This design was run with modified .lib files in place of the original ASAP7 PDK's. Gate delays, capacitances and power were changed (see the excerpt below), so these are not the results of the original ASAP7. The PDK's .lef, .gds and wire RC files are unchanged.

### config.mk
export PLATFORM = asap7
export DESIGN_NAME = arty_input_cond
export DESIGN_NICKNAME = d
export VERILOG_FILES = /design/src/rtl/arty_input_cond.sv
export SDC_FILE = /design/constraint.sdc
export NUM_CORES = 1
export LEC_CHECK = 0
export BC_NLDM_LIB_FILES = /design/modified/asap7sc7p5t_AO_RVT_FF_nldm_211120.lib /design/modified/asap7sc7p5t_INVBUF_RVT_FF_nldm_220122.lib /design/modified/asap7sc7p5t_OA_RVT_FF_nldm_211120.lib /design/modified/asap7sc7p5t_SIMPLE_RVT_FF_nldm_211120.lib /design/modified/asap7sc7p5t_SEQ_RVT_FF_nldm_220123.lib
export BUFFER_PORTS_ARGS = -buffer_cell BUFx3_ASAP7_75t_R
export CAP_MARGIN = 20
export CORE_MARGIN = 2
export CORE_UTILIZATION = 30
export CORNER = BC
export CTS_CLUSTER_SIZE = 28
export DETAILED_ROUTE_END_ITERATION = 10
export PLACE_DENSITY = 0.5
export SETUP_SLACK_MARGIN = 2.0
export SYNTH_ARGS = -nofsm -noshare
export SYNTH_HDL_FRONTEND = slang
export SYNTH_SLANG_ARGS = --single-unit
### constraint.sdc
# times in ps, capacitances in fF
create_clock -name clk -period 300 [get_ports clk]
set_input_delay 60 -clock clk [delete_from_list [all_inputs] [get_ports clk]]
set_output_delay 60 -clock clk [all_outputs]
set_load 5 [all_outputs]
### src/rtl/arty_input_cond.sv
`default_nettype none
// ============================================================================
//  Module   : arty_input_cond
//  Purpose  : Conditions the Arty push-buttons and slide switches. Each raw
//             pin is synchronised to clk, debounced independently, and
//             presented as a clean level plus one-cycle edge pulses.
//  Revision : 1.0 - initial release
// ============================================================================
module arty_input_cond #(
    parameter int BTN_WIDTH       = 4,    // button channels
    parameter int SW_WIDTH        = 2,    // switch channels
    parameter int SYNC_STAGES     = 2,    // synchroniser depth, >= 2
    parameter int DEBOUNCE_CYCLES = 1000  // cycles a new level must hold, >= 1
) (
    input  logic                 clk,
    input  logic                 rst_n,
    input  logic [BTN_WIDTH-1:0] btn_i,
    input  logic [SW_WIDTH-1:0]  sw_i,
    output logic [BTN_WIDTH-1:0] btn_o,
    output logic [BTN_WIDTH-1:0] btn_press_o,
    output logic [BTN_WIDTH-1:0] btn_release_o,
    output logic [SW_WIDTH-1:0]  sw_o,
    output logic [SW_WIDTH-1:0]  sw_change_o
);

    // Buttons occupy the low channel indices, switches sit above them.
    localparam int c_num_chans = BTN_WIDTH + SW_WIDTH;
    localparam int c_cnt_w     = $clog2(DEBOUNCE_CYCLES + 1);

    // Counter value on which a persistent new level is accepted; the counter
    // therefore never exceeds this and cannot wrap.
    localparam logic [c_cnt_w-1:0] c_cnt_last = c_cnt_w'(DEBOUNCE_CYCLES - 1);
    localparam logic [c_cnt_w-1:0] c_cnt_one  = c_cnt_w'(1);

    logic [c_num_chans-1:0] w_raw;
    logic [c_num_chans-1:0] w_synced;
    logic [c_num_chans-1:0] w_stable;
    logic [c_num_chans-1:0] w_rise;
    logic [c_num_chans-1:0] w_fall;

    logic [c_num_chans-1:0] r_sync [SYNC_STAGES];

    assign w_raw = {sw_i, btn_i};

    // Multi-flop synchroniser chain per bit; only the final stage is trusted.
    always_ff @(posedge clk) begin
        if (!rst_n) begin
            for (int i = 0; i < SYNC_STAGES; i++) begin
                r_sync[i] <= '0;
            end
        end else begin
            r_sync[0] <= w_raw;
            for (int i = 1; i < SYNC_STAGES; i++) begin
                r_sync[i] <= r_sync[i-1];
            end
        end
    end

    assign w_synced = r_sync[SYNC_STAGES-1];

    generate
        for (genvar ch = 0; ch < c_num_chans; ch++) begin : g_chan
            logic [c_cnt_w-1:0] r_cnt;
            logic               r_stable;
            logic               r_rise;
            logic               r_fall;

            // Debouncer: accept a new level only after it has been seen on
            // DEBOUNCE_CYCLES consecutive cycles; any return to the accepted
            // level discards the partial count. Edge pulses are raised on the
            // same edge the accepted level changes.
            always_ff @(posedge clk) begin
                if (!rst_n) begin
                    r_cnt    <= '0;
                    r_stable <= 1'b0;
                    r_rise   <= 1'b0;
                    r_fall   <= 1'b0;
                end else begin
                    r_rise <= 1'b0;
                    r_fall <= 1'b0;
                    if (w_synced[ch] == r_stable) begin
                        r_cnt <= '0;
                    end else if (r_cnt == c_cnt_last) begin
                        r_stable <= w_synced[ch];
                        r_cnt    <= '0;
                        r_rise   <= w_synced[ch];
                        r_fall   <= ~w_synced[ch];
                    end else begin
                        r_cnt <= r_cnt + c_cnt_one;
                    end
                end
            end

            assign w_stable[ch] = r_stable;
            assign w_rise[ch]   = r_rise;
            assign w_fall[ch]   = r_fall;
        end
    endgenerate

    assign btn_o         = w_stable[BTN_WIDTH-1:0];
    assign btn_press_o   = w_rise[BTN_WIDTH-1:0];
    assign btn_release_o = w_fall[BTN_WIDTH-1:0];
    assign sw_o          = w_stable[c_num_chans-1:BTN_WIDTH];
    // Rise and fall are mutually exclusive flops, so their OR is still a
    // clean single-cycle pulse with no path back to the pins.
    assign sw_change_o   = w_rise[c_num_chans-1:BTN_WIDTH] | w_fall[c_num_chans-1:BTN_WIDTH];

endmodule
`default_nettype wire

### asap7_excerpts/config.mk
# From asap7/config.mk (excerpt)
# The design's config.mk overrides what is set with ?=.
export DONT_USE_CELLS          = *x1p*_ASAP7* *xp*_ASAP7*
export DONT_USE_CELLS          += SDF* ICG*
export IO_PLACER_H             ?= M4
export IO_PLACER_V             ?= M5
export MIN_ROUTING_LAYER       ?= M2
export MIN_CLK_ROUTING_LAYER   ?= M4
export MAX_ROUTING_LAYER       ?= M7
### asap7_excerpts/tech.lef
# From asap7/lef/asap7_tech_1x_201209.lef (excerpt)
LAYER M2
  TYPE ROUTING ;
  DIRECTION HORIZONTAL ;
  WIDTH 0.018 ;
  PITCH 0.045 0.036 ;
END M2
LAYER M3
  TYPE ROUTING ;
  DIRECTION VERTICAL ;
  PITCH 0.036 ;
  WIDTH 0.018 ;
END M3
LAYER M4
  TYPE ROUTING ;
  DIRECTION HORIZONTAL ;
  PITCH 0.048 ;
  WIDTH 0.024 ;
END M4
LAYER M5
  TYPE ROUTING ;
  DIRECTION VERTICAL ;
  PITCH 0.048 ;
  WIDTH 0.024 ;
END M5
LAYER M6
  TYPE ROUTING ;
  DIRECTION HORIZONTAL ;
  PITCH 0.064 ;
  WIDTH 0.032 ;
END M6
LAYER M7
  TYPE ROUTING ;
  DIRECTION VERTICAL ;
  PITCH 0.064 ;
  WIDTH 0.032 ;
  TYPE ROUTING ;
  DIRECTION VERTICAL ;
END M7
# From asap7/lef/asap7sc7p5t_28_R_1x_220121a.lef (excerpt)
SITE asap7sc7p5t
  CLASS CORE ;
  SIZE 0.054 BY 0.270 ;
END asap7sc7p5t
### asap7_excerpts/setRC.tcl
# From asap7/setRC.tcl (excerpt)
# kohm/um and fF/um, for estimates until the routed wires are extracted.
set_layer_rc -layer M2 -resistance 4.62311E-02 -capacitance 1.84542E-01
set_layer_rc -layer M3 -resistance 3.63251E-02 -capacitance 1.53955E-01
set_layer_rc -layer M4 -resistance 2.03083E-02 -capacitance 1.89434E-01
set_layer_rc -layer M5 -resistance 1.93005E-02 -capacitance 1.71593E-01
set_layer_rc -layer M6 -resistance 1.18619E-02 -capacitance 1.76146E-01
set_layer_rc -layer M7 -resistance 1.25311E-02 -capacitance 1.47030E-01
set_wire_rc -signal -resistance 3.23151E-02 -capacitance 1.73323E-01
set_wire_rc -clock -resistance 5.13971E-02 -capacitance 1.44549E-01
### asap7_excerpts/modified/cells.lib
/* Modified .lib (not the original ASAP7 values) */
/* Excerpt of the modified library that the flow read. Cells: for some kinds of gate, the type with
   the most total area after synthesis of run 1. Some cells of the worst setup path after layout of
   run 1 are included. Some of that path's arcs have their delay table, with only the index points
   near the path's slews and loads. Of an arc's conditions, only those that set its delay on the
   path are kept. Further tables are examples, with their first few index points only. Units and
   nominal conditions, the same in each file, are given once. Everything else is left out. */
/* /design/modified/asap7sc7p5t_INVBUF_RVT_FF_nldm_220122.lib (modified) */
library (asap7sc7p5t_INVBUF_RVT_FF_nldm_211120) {
  delay_model : table_lookup;
  capacitive_load_unit (1,ff);
  leakage_power_unit : "1pW";
  time_unit : "1ps";
  voltage_unit : "1V";
  input_threshold_pct_fall : 50;
  input_threshold_pct_rise : 50;
  nom_voltage : 0.77;
  output_threshold_pct_fall : 50;
  output_threshold_pct_rise : 50;
  slew_lower_threshold_pct_fall : 10;
  slew_lower_threshold_pct_rise : 10;
  slew_upper_threshold_pct_fall : 90;
  slew_upper_threshold_pct_rise : 90;
  lu_table_template (delay_template_7x7_x1) {
    variable_1 : input_net_transition;
    variable_2 : total_output_net_capacitance;
  }
  cell (BUFx2_ASAP7_75t_R) {
    area : 0.0729;
    leakage_power () {
      value : 84.3692;
    }
    pin (Y) {
      direction : output;
      function : "A";
      timing () {
        related_pin : "A";
        timing_sense : positive_unate;
        timing_type : combinational;
        cell_rise (delay_template_7x7_x1) {
          index_1 ("5, 10");
          index_2 ("1.44, 2.88");
          values ( \
            "14.373, 16.9633", \
            "16.1, 18.6837" \
          );
        }
      }
    }
    pin (A) {
      direction : input;
      capacitance : 0.473174;
    }
  }
  cell (INVx1_ASAP7_75t_R) {
    area : 0.04374;
    leakage_power () {
      value : 32.9424;
    }
    pin (Y) {
      direction : output;
      function : "!A";
      timing () {
        related_pin : "A";
        timing_sense : negative_unate;
        timing_type : combinational;
        cell_rise (delay_template_7x7_x1) {
          index_1 ("5, 10");
          index_2 ("0.72, 1.44");
          values ( \
            "8.64874, 11.9373", \
            "11.11, 14.7376" \
          );
        }
      }
    }
    pin (A) {
      direction : input;
      capacitance : 0.656367;
    }
  }
}
/* /design/modified/asap7sc7p5t_OA_RVT_FF_nldm_211120.lib (modified) */
library (asap7sc7p5t_OA_RVT_FF_nldm_211120) {
  lu_table_template (delay_template_7x7_x1) {
    variable_1 : input_net_transition;
    variable_2 : total_output_net_capacitance;
  }
  cell (OA211x2_ASAP7_75t_R) {
    area : 0.11664;
    pin (Y) {
      direction : output;
      function : "(A1 * B * C) + (A2 * B * C)";
      timing () {
        related_pin : "C";
        timing_sense : positive_unate;
        timing_type : combinational;
        when : "(A1 * A2 * B)";
        cell_fall (delay_template_7x7_x1) {
          index_1 ("40, 80");
          index_2 ("1.44, 2.88");
          values ( \
            "61.3022, 65.8938", \
            "80.2348, 85.1202" \
          );
        }
      }
    }
    pin (A1) {
      direction : input;
      capacitance : 0.579048;
    }
    pin (A2) {
      direction : input;
      capacitance : 0.610348;
    }
    pin (B) {
      direction : input;
      capacitance : 0.467608;
    }
    pin (C) {
      direction : input;
      capacitance : 0.478569;
    }
  }
  cell (OAI21x1_ASAP7_75t_R) {
    area : 0.11664;
    leakage_power () {
      value : 115.384;
    }
    pin (Y) {
      direction : output;
      function : "(!A1 * !A2) + (!B)";
    }
    pin (A1) {
      direction : input;
      capacitance : 1.32595;
    }
    pin (A2) {
      direction : input;
      capacitance : 1.15444;
    }
    pin (B) {
      direction : input;
      capacitance : 1.47541;
    }
  }
}
/* /design/modified/asap7sc7p5t_SIMPLE_RVT_FF_nldm_211120.lib (modified) */
library (asap7sc7p5t_SIMPLE_RVT_FF_nldm_250407) {
  lu_table_template (delay_template_7x7) {
    variable_1 : input_net_transition;
    variable_2 : total_output_net_capacitance;
  }
  power_lut_template (power_template_7x7) {
    variable_1 : input_transition_time;
    variable_2 : total_output_net_capacitance;
  }
  cell (AND3x1_ASAP7_75t_R) {
    area : 0.08748;
    cell_leakage_power : 55.4548;
    leakage_power () {
      value : 55.4548;
    }
    pin (Y) {
      direction : output;
      function : "(A * B * C)";
      timing () {
        related_pin : "C";
        timing_sense : positive_unate;
        timing_type : combinational;
        cell_fall (delay_template_7x7) {
          index_1 ("20, 40");
          index_2 ("2.88, 5.76");
          values ( \
            "38.534, 50.6565", \
            "45.991, 58.2385" \
          );
        }
      }
      internal_power () {
        related_pin : "C";
        rise_power (power_template_7x7) {
          index_1 ("5, 10");
          index_2 ("0.72, 1.44");
          values ( \
            "0.474384, 0.487266", \
            "0.460396, 0.473139" \
          );
        }
      }
    }
    pin (A) {
      direction : input;
      capacitance : 0.594523;
    }
    pin (B) {
      direction : input;
      capacitance : 0.557327;
    }
    pin (C) {
      direction : input;
      capacitance : 0.587329;
    }
  }
  cell (NAND2x1_ASAP7_75t_R) {
    area : 0.08748;
    cell_leakage_power : 94.1994;
    leakage_power () {
      value : 94.1994;
    }
    pin (Y) {
      direction : output;
      function : "(!A) + (!B)";
      timing () {
        related_pin : "A";
        timing_sense : negative_unate;
        timing_type : combinational;
        cell_rise (delay_template_7x7) {
          index_1 ("5, 10, 20");
          index_2 ("0.72, 1.44, 2.88");
          values ( \
            "7.21209, 9.0742, 12.6938", \
            "8.7364, 10.6096, 14.2539", \
            "11.4337, 13.6625, 17.4505" \
          );
        }
      }
      internal_power () {
        related_pin : "B";
        rise_power (power_template_7x7) {
          index_1 ("5, 10");
          index_2 ("0.72, 1.44");
          values ( \
            "0.33928, 0.370942", \
            "0.309443, 0.336914" \
          );
        }
      }
    }
    pin (A) {
      direction : input;
      capacitance : 0.927923;
    }
    pin (B) {
      direction : input;
      capacitance : 0.929273;
    }
  }
  cell (OR3x1_ASAP7_75t_R) {
    area : 0.08748;
    cell_leakage_power : 63.3418;
    leakage_power () {
      value : 63.3418;
    }
    pin (Y) {
      direction : output;
      function : "(A) + (B) + (C)";
      timing () {
        related_pin : "A";
        timing_sense : positive_unate;
        timing_type : combinational;
        cell_fall (delay_template_7x7) {
          index_1 ("20, 40");
          index_2 ("2.88, 5.76");
          values ( \
            "43.6262, 54.7902", \
            "50.6484, 62.0387" \
          );
        }
      }
    }
    pin (A) {
      direction : input;
      capacitance : 0.607936;
    }
    pin (B) {
      direction : input;
      capacitance : 0.570264;
    }
    pin (C) {
      direction : input;
      capacitance : 0.601029;
    }
  }
  cell (XOR2x2_ASAP7_75t_R) {
    area : 0.16038;
    cell_leakage_power : 129.33;
    leakage_power () {
      value : 129.33;
    }
    pin (Y) {
      direction : output;
      function : "(A * !B) + (!A * B)";
      timing () {
        related_pin : "A";
        timing_sense : non_unate;
        timing_type : combinational;
        cell_rise (delay_template_7x7) {
          index_1 ("5, 10");
          index_2 ("1.44, 2.88, 5.76");
          values ( \
            "34.5022, 38.3636, 44.9369", \
            "36.6938, 40.5614, 47.1333" \
          );
        }
      }
    }
    pin (A) {
      direction : input;
      capacitance : 0.806619;
    }
    pin (B) {
      direction : input;
      capacitance : 0.876209;
    }
  }
}
/* /design/modified/asap7sc7p5t_SEQ_RVT_FF_nldm_220123.lib (modified) */
library (asap7sc7p5t_SEQ_RVT_FF_nldm_220123) {
  lu_table_template (delay_template_7x7) {
    variable_1 : input_net_transition;
    variable_2 : total_output_net_capacitance;
  }
  power_lut_template (passive_power_template_7x1) {
    variable_1 : input_transition_time;
  }
  cell (DFFHQNx1_ASAP7_75t_R) {
    area : 0.2916;
    leakage_power () {
      value : 197.414;
    }
    pin (QN) {
      direction : output;
      function : "IQN";
      timing () {
        related_pin : "CLK";
        timing_sense : non_unate;
        timing_type : rising_edge;
        cell_fall (delay_template_7x7) {
          index_1 ("10, 20, 40");
          index_2 ("2.88, 5.76");
          values ( \
            "45.2497, 54.5517", \
            "48.0951, 57.4001", \
            "52.211, 61.5158" \
          );
        }
      }
    }
    pin (CLK) {
      direction : input;
      capacitance : 0.454149;
      internal_power () {
        when : "(!D * !QN)";
        fall_power (passive_power_template_7x1) {
          index_1 ("5, 10, 20");
          values ( \
            "1.37958, 1.36845, 1.35854" \
          );
        }
      }
    }
    pin (D) {
      direction : input;
      capacitance : 0.540574;
    }
    ff (IQN,IQNN) {
      clocked_on : "CLK";
      next_state : "!D";
    }
  }
}
(results with the modified .lib)
# Word-level counts from Yosys, hierarchy flattened
# Memory sizes are Yosys's and may differ from the RTL's.
# Cells that the tools add are included.
dict set report classes {
  add_sub_neg 6
  eq_ne 12
  mux 4
  bitwise_logic 22
  reduce_logical 18
}
# op n
set op_table {}
lappend op_table {{adder 10 x 1 -> 10 bit (second input constant)} 6}
lappend op_table {{equality test 10 bit (second input constant)} 6}
lappend op_table {{OR reduction 3 bit} 12}
lappend op_table {{NOT 1 bit} 19}
lappend op_table {{two-way mux 6 bit} 2}
lappend op_table {{AND reduction 2 bit} 6}
lappend op_table {{equality test 1 bit} 6}
lappend op_table {{two-way mux 1 bit} 2}
lappend op_table {{OR 1 bit} 2}
lappend op_table {{OR 2 bit} 1}
dict set report word_totals {
  reg_bits 78
  ram_bits 12
  input_bits 8
  output_inout_bits 16
  word_cells 87
  n_memories 1
}
# memory words word_bits read_ports rd_clocked_by_memory_dff wr line
set memory_table {}
lappend memory_table {r_sync 2 6 2 0 2 41} ;# logic [c_num_chans-1:0] r_sync [SYNC_STAGES];

# Logic depth before layout (Yosys ltp)
# Gate-level depths: netlist of run 1.
dict set report depth {
  depth_word 3
  depth_mapped 5
  mapped_depth_nobuf 4
}

# Worst setup path after synthesis of run 1
# Ideal clock, no wire load.
dict set report synth_timing {
  path_kind {register to register}
  start {register g_chan[1].r_cnt[0]}
  end {register g_chan[1].r_cnt[9]}
  setup_ps 12.4
  t_arrival_ps 243.4
  required_time_ps 287.6
  setup_slack_ps 44.2
  path_stages_with_launch 5
  n_path_buf 0
  period_less_slack_ps 255.8
  cell_sequence {DFFHQNx1 -> OR3x1 -> OR5x1 -> AND2x4 -> OA211x2}
}
dict set report synth_between {
  elab_chain_len 2
  elab_cells_between_ends 3
  classes_between {add/sub (1); eq/ne (1); reduce/logical (1)}
}
# item line
set synth_lines {}
lappend synth_lines {{start, declared} 63} ;# logic [c_cnt_w-1:0] r_cnt;
lappend synth_lines {{start signal, assigned} 89} ;# r_cnt <= r_cnt + c_cnt_one;
lappend synth_lines {{parallel branches: the longest is 2 deep, another holds adder 10 x 1 -> 10 bit} --}
# Parallel ways; which one is timed is not known.
# A chain may end at the register's enable or synchronous reset.

# Worst setup path in the final report of run 1
dict set report layout_timing {
  start {register g_chan[4].r_cnt[0]}
  end {register g_chan[4].r_cnt[8]}
}
dict set report layout_between {
  elab_chain_len 2
  elab_cells_between_ends 3
  classes_between {add/sub (1); eq/ne (1); reduce/logical (1)}
}
# item line
set layout_lines {}
lappend layout_lines {{start, declared} 63}
lappend layout_lines {{start signal, assigned} 89}
lappend layout_lines {{parallel branches: the longest is 2 deep, another holds adder 10 x 1 -> 10 bit} --}
# Parallel ways; which one is timed is not known.

# Cells and area after synthesis of run 1, for the excerpt's cell types
# cell_type n area_um2
set synth_cells_by_type {}
lappend synth_cells_by_type {DFFHQNx1 90 26.244}
lappend synth_cells_by_type {AND3x1 55 4.811}
lappend synth_cells_by_type {NAND2x1 43 3.762}
lappend synth_cells_by_type {XOR2x2 17 2.726}
lappend synth_cells_by_type {OR3x1 19 1.662}
lappend synth_cells_by_type {INVx1 34 1.487}
lappend synth_cells_by_type {BUFx2 20 1.458}
lappend synth_cells_by_type {OAI21x1 11 1.283}
lappend synth_cells_by_type {OA211x2 10 1.166}
lappend synth_cells_by_type {{types not in the excerpt (9)} 72 7.173}
lappend synth_cells_by_type {total 371 51.774}

# Cell delays on the worst setup path of the routed design of run 1
# Extracted parasitics: loads include the wires, and delays are computed at the effective capacitance, not at the whole load.
dict set report layout_path_start {
  path_kind {register to register}
  launch_clock_arrival_ps 51.4
}
# cell_type pins edge_in_out wire_delay_in_ps input_slew_ps load_fF cell_delay_ps
set layout_arcs {}
lappend layout_arcs {DFFHQNx1 {CLK to QN} {rise to fall} 0.0 19.3 4.04 51.5}
lappend layout_arcs {OR3x1 {A to Y} {fall to fall} 0.2 33.0 3.81 51.7}
lappend layout_arcs {OR4x1 {D to Y} {fall to fall} 0.4 37.4 1.53 49.9}
lappend layout_arcs {AND3x1 {C to Y} {fall to fall} 0.1 22.0 4.20 44.6}
lappend layout_arcs {OA211x2 {C to Y} {fall to fall} 0.4 43.6 0.76 60.8}
dict set report layout_path_end {
  t_arrival_ps 311.1
  required_time_ps 349.4
  setup_slack_ps 38.2
}

(results with the modified .lib)
==> results of run 1 <==
[worst max-delay path: stages (launching register included)]
cell and delay [ps]:
DFFHQNx1 51, OR3x1 52, OR4x1 50, AND3x1 45, OA211x2 61
[flip-flops by register name (all words and copies together) (netlist names)]
name             flops
g_chan.r_cnt        60
g_chan.r_fall        6
g_chan.r_rise        6
g_chan.r_stable      6
r_sync              12
[metal layers]
metal | GRT usage, % | part of all wire [%] | wire [um] | vias up
M6 | 0 | 0 | 0 | 0
M1 | - | - | - | 1268
M5 | 1.09 | 2.6 | 19 | 0
M3 | 5.78 | 46 | 339 | 79
M7 | 0 | 0 | 0 | -
M4 | 1.98 | 7.8 | 57 | 20
M2 | 6.46 | 43 | 315 | 1504
[cells in the final DEF, fill, tap and decap left out]
cell type / Yosys / routed
BUFx3: 1 / 27
INVx2: 0 / 1
INVx3: 0 / 1
AND2x2: 26 / 26
OR5x1: 12 / 12
OA211x2: 10 / 10
INVx1: 34 / 34
OR3x1: 19 / 19
DFFHQNx1: 90 / 90
BUFx2: 20 / 2
BUFx4: 0 / 9
NAND2x1: 43 / 43
AND4x1: 7 / 7
OR2x2: 11 / 11
AND3x1: 55 / 55
OR4x1: 10 / 10
OR5x2: 1 / 1
BUFx24: 0 / 1
XOR2x2: 17 / 17
AND2x4: 3 / 3
OAI21x1: 11 / 11
[kinds of logic (layout without fill, tap and decap cells)]
logic type	Yosys count	after routing	synth area share, %
DFF	90	90	50.7
AOI/OAI and AO/OA	21	21	4.73
and+or+nand+nor	187	187	33.2
buffers and inverters	56	75	6.14
xor gates and xnor gates	17	17	5.27
[layout make-up]
cell class	instances	area, um^2	area share, %
Timing Repair Buffer	27	2.36	4.15
Clock inverter	2	0.131	0.231
Clock buffer	12	1.50	2.64
Multi-Input combinational cell	225	22.4	39.3
Sequential cell	90	26.2	46.1
Inverter	34	1.49	2.61
Tap cell	96	2.80	4.92
[final timing paths]
kind              slack, ps  cells after the start                            end
setup / recovery         38                      4  g_chan[4].r_cnt[8]$_SDFF_PP0_
hold reg to reg          53                      1    g_chan[5].r_fall$_SDFF_PP0_
setup reg to reg         38                      4  g_chan[4].r_cnt[8]$_SDFF_PP0_
hold / removal           27                      2        r_sync[0][5]$_SDFF_PN0_
[power breakdown]
group / leakage (nW) / total, mW / switching (mW) / internal (mW)
clock: 1.27 / 0.329 / 0.129 / 0.200
combinational: 17.5 / 0.0242 / 0.00830 / 0.0159
sequential: 19.4 / 0.858 / 0.00303 / 0.855
==> flow_summary.json, run 1 <==
{
  "ctsLongestPathBuffers": 2,
  "core_um2": 169,
  "drive_gt1_share_pct": 27.9,
  "syn_to_final_growth_pct": 9.86,
  "n_fill_cell": 753,
  "cp-start-kind": "register",
  "hold_class": "in -> reg",
  "netlist_area_um2": 51.8,
  "ant_nets": 0,
  "endpoint_kind": "register",
  "max_freq_mhz": 3820,
  "routedWlPerCell_um": 1.50,
  "place_area_um2": 55.2,
  "yosys.area.top_type": "DFFHQNx1",
  "vias_per_cell": 5.91,
  "dieHeight_um": 17.1,
  "p_leak_nw": 38.2,
  "drt_iter0_markers": 70,
  "synth_area_leaders": "DFFHQNx1 (51%), AND3x1 (9.3%), NAND2x1 (7.3%)",
  "htreeDepth": 3,
  "dr.pass1.iters": 3,
  "post-route-cell-area_um2": 56.9,
  "antennaDiodeCount": 0,
  "p_per_area_nw_per_um2": 21300,
  "cts_made_buffers": 9,
  "num_rows": 48,
  "fin_worst_skew_ps": 2.79,
  "dp_slack_ps": 35.6,
  "die_area_um2": 294,
  "fp.dieW_um": 17.1,
  "crit_start": "g_chan[4].r_cnt[0]$_SDFF_PP0_",
  "root_buffer": "BUFx4",
  "yosysMostFrequentCell": "DFFHQNx1",
  "ctsHoldBuffers": 0,
  "grt_overflow": 0,
  "slew_headroom_pct": 78.9,
  "synth_area_per_cell_um2": 0.140,
  "clk_latency_ps": 52,
  "yosys-top-cells-count": "DFFHQNx1 (90), AND3x1 (55), NAND2x1 (43)",
  "finalNetCount": 395,
  "totalPowerFinal_mw": 1.21,
  "io_pins": 24,
  "synth_top_area_share_pct": 50.7,
  "cp.arrival_ps": 311,
  "io_buffers": 23,
  "vdd_ir_drop_max_uv": 5600,
  "synth-seq-cells": 90,
  "crit_type": "reg -> reg",
  "min_from": "sw_i[1]",
  "dr_total_vias": 2871,
  "fin_crit_sh_pct": 87.3,
  "ys.flop_type": "DFFHQNx1",
  "drc": 0,
  "fin_cells": 486,
  "grtUsageTotal_pct": 3.12,
  "clock_sinks": 90,
  "gp_congestion": 0.507,
  "cts_tree": "built",
  "setup_violations": 0,
  "grt_setup_unrepaired": "no",
  "tightest_slew_ps": 67.4,
  "hpwlAfterDp_um": 534,
  "initial_core_util_pct": 30.6,
  "dp_cells": 472,
  "crit_path_max_fanout": 6,
  "synth-async-reset-ratio_pct": 0,
  "maxSlewViolCount": 0,
  "fin_ws_ps": 38.2,
  "grt_pass1_wl_mm": 1.21,
  "syn_inst": 371,
  "routed_wirelength_um": 730,
  "setup-tns-final_ps": 0,
  "whs_ps": 27.3,
  "yosysSeqAreaShare_pct": 50.7,
  "grt_max_degree": 34,
  "final_hold_viol_count": 0,
  "yosys_warnings": 1,
  "crit_required_ps": 349,
  "finalCriticalPeriod_ps": 262,
  "ys_types": 18,
  "utilization_pct": 33.6,
  "synth.net_count": 379,
  "cts_resized": 0,
  "first_global_vias": 2762,
  "cts_setup_buffers": 0,
  "path_clk_slew_ps": 19,
  "cap_violations": 0,
  "status": "complete, no violations",
  "r2r-start": "g_chan[4].r_cnt[0]$_SDFF_PP0_"
}
(Power assumes the default switching activity.)
==> run 2: changes to the inputs <==
Clock period 300 ps to 320 ps, I/O delays scaled along.
(results with the modified .lib)
==> run 2 against run 1 <==
  * Clock-buffer cell count did not move
  * Flip-flop and latch count did not move
  * Wire length rose by 0.14%
  * Largest cell class unchanged
  * Combinational power fell by 7%
  * Power fell by 9.3%
  * Sequential power fell by 6.3%
  * Global-route usage barely moved
  * Utilization fell by 0.12 points
  * Register-to-register slack improved by 17 ps
  * Via count rose by 0.94%
  * Clock power fell by 17%
  * Maximum frequency fell by 1.1%
==> flow_summary.json, run 2 (same netlist as run 1, synthesis figures left out) <==
{
  "totalPowerFinal_mw": 1.10,
  "wl_m2_um": 326,
  "drt_iter0_markers": 73,
  "path_clk_slew_ps": 20,
  "dieHeight_um": 17.1,
  "finalCriticalPeriod_ps": 265,
  "layout_commonest_cell": "DFFHQNx1",
  "io_pins": 24,
  "grt_setup_unrepaired": "no",
  "fin_crit_sh_pct": 82.7,
  "top_regs": "g_chan.r_cnt x60, r_sync x12",
  "fin_worst_skew_ps": 3.15,
  "cts_resized": 0,
  "routedWlPerCell_um": 1.50,
  "clkPwrFrac_pct": 24.7,
  "num_rows": 48,
  "setup-tns-final_ps": 0,
  "final_hold_viol_count": 0,
  "largest_register_ffs": 60,
  "wl_m4_um": 60,
  "cp-start-kind": "register",
  "ant_nets": 0,
  "slew_headroom_pct": 79.0,
  "wl_m3_um": 326,
  "maxSlewViolCount": 0,
  "ctsHoldBuffers": 0,
  "syn_to_final_growth_pct": 9.46,
  "dr_total_vias": 2898,
  "hpwlAfterDp_um": 531,
  "max_freq_mhz": 3780,
  "utilization_pct": 33.5,
  "grt_pass1_wl_mm": 1.21,
  "hold_class": "in -> reg",
  "cts_tree": "built",
  "first_global_vias": 2711,
  "die_area_um2": 294,
  "p_per_area_nw_per_um2": 19400,
  "p_int_uw": 960,
  "grt_overflow": 0,
  "crit_family": "simple AND/OR/NAND/NOR gates",
  "vias_per_cell": 5.95,
  "switchingPower_uw": 139,
  "n_fill_cell": 768,
  "dp_cells": 471,
  "core_um2": 169,
  "endpoint_kind": "register",
  "fin_cells": 487,
  "worst_path_most_repeated_cell": "OR4x1",
  "routed_wirelength_um": 731,
  "htreeDepth": 3,
  "cp_cell_sequence": "OR4x1 -> OR4x1 -> AND3x1 -> OA211x2",
  "status": "complete, no violations",
  "cap_violations": 0,
  "finalNetCount": 394,
  "gp_congestion": 0.520,
  "combPwrFrac_pct": 2.1,
  "crit_required_ps": 373,
  "dp_slack_ps": 51.3,
  "sw_frac_of_total_pct": 12.6,
  "tightest_slew_ps": 67.0,
  "grt_max_degree": 34,
  "initial_core_util_pct": 30.6,
  "p_leak_nw": 37.8,
  "fin_ws_ps": 55.2,
  "crit_path_max_fanout": 6,
  "io_buffers": 23,
  "drc": 0,
  "grtUsageTotal_pct": 3.11,
  "top_register": "g_chan.r_cnt",
  "slowest_stage": "OA211x2",
  "cp.arrival_ps": 318,
  "cts_setup_buffers": 0,
  "crit_type": "reg -> reg",
  "final_cell_mix": "DFFHQNx1 (90), AND3x1 (55), NAND2x1 (43)",
  "cts_made_buffers": 9,
  "drive_gt1_share_pct": 28.1,
  "vdd_ir_drop_max_uv": 3650,
  "dr.pass1.iters": 4,
  "critPathBufInv": 0,
  "setup_violations": 0,
  "pwr-share-seq_pct": 73.2,
  "antennaDiodeCount": 0,
  "root_buffer": "BUFx4",
  "cpPeakStageDelay_ps": 61,
  "fp.dieW_um": 17.1,
  "clk_latency_ps": 52,
  "clock_sinks": 90,
  "ctsLongestPathBuffers": 2
}
run 2: cell types whose count changed in the layout (fill, tap and decap cells not counted):
cell,previous run,this run
INVx2,1,2
BUFx3,27,26
INVx5,0,1
BUFx24,1,0
BUFx4f,0,2
BUFx2,2,1
run 2: final timing paths:
path,from,endpoint,slack (ps),cells past startpoint
worst max-delay path,g_chan[4].r_cnt[5]$_SDFF_PP0_,g_chan[4].r_cnt[8]$_SDFF_PP0_,55,4
worst min-delay path,sw_i[0],r_sync[0][4]$_SDFF_PN0_,31,2
worst max register to register,g_chan[4].r_cnt[5]$_SDFF_PP0_,g_chan[4].r_cnt[8]$_SDFF_PP0_,55,4
worst min register to register,r_sync[0][11]$_SDFF_PN0_,g_chan[5].r_fall$_SDFF_PP0_,51,1
run 2: layer usage:
layer	GRT usage, %	share of wire, %
M6	0	0
M2	6.72	45
M5	1.05	2.5
M4	1.92	8.2
M7	0	0
M3	5.60	45
run 2: worst reg2reg max path: cells and delay by family (launching register included):
kind | cells | stage delay [ps]
compound gates | 1 | 61
flops | 1 | 50
simple gates | 3 | 154
run 2: final cells by class:
cell class | count | area, um^2 | share of cell area [%]
repair buffers | 26 | 2.27 | 4.01
well taps | 96 | 2.80 | 4.94
clock buffers | 12 | 1.22 | 2.16
flip-flops and latches | 90 | 26.2 | 46.3
inverters | 34 | 1.49 | 2.62
multi-input cells | 225 | 22.4 | 39.4
clock inverters | 4 | 0.292 | 0.515
run 2: stage by stage:
stage / cell area (um^2) / hold slack (ps)
after global routing: 56.7 / 26.2
after CTS: 56.7 / 27.8
after floorplan: 51.8 / 50.8
final: 56.7 / 30.6
after global placement: 55.2 / 53.4
after detailed placement: 55.2 / 53.6
run 2: power by group through the flow:
stage               sequential (mW)  clock, mW  combinational, mW
floorplan                     0.836          0             0.0189
global placement              0.836          0             0.0227
detailed placement            0.836          0             0.0227
CTS                           0.804      0.281             0.0228
global route                  0.803      0.293             0.0236
finish                        0.804      0.272             0.0226
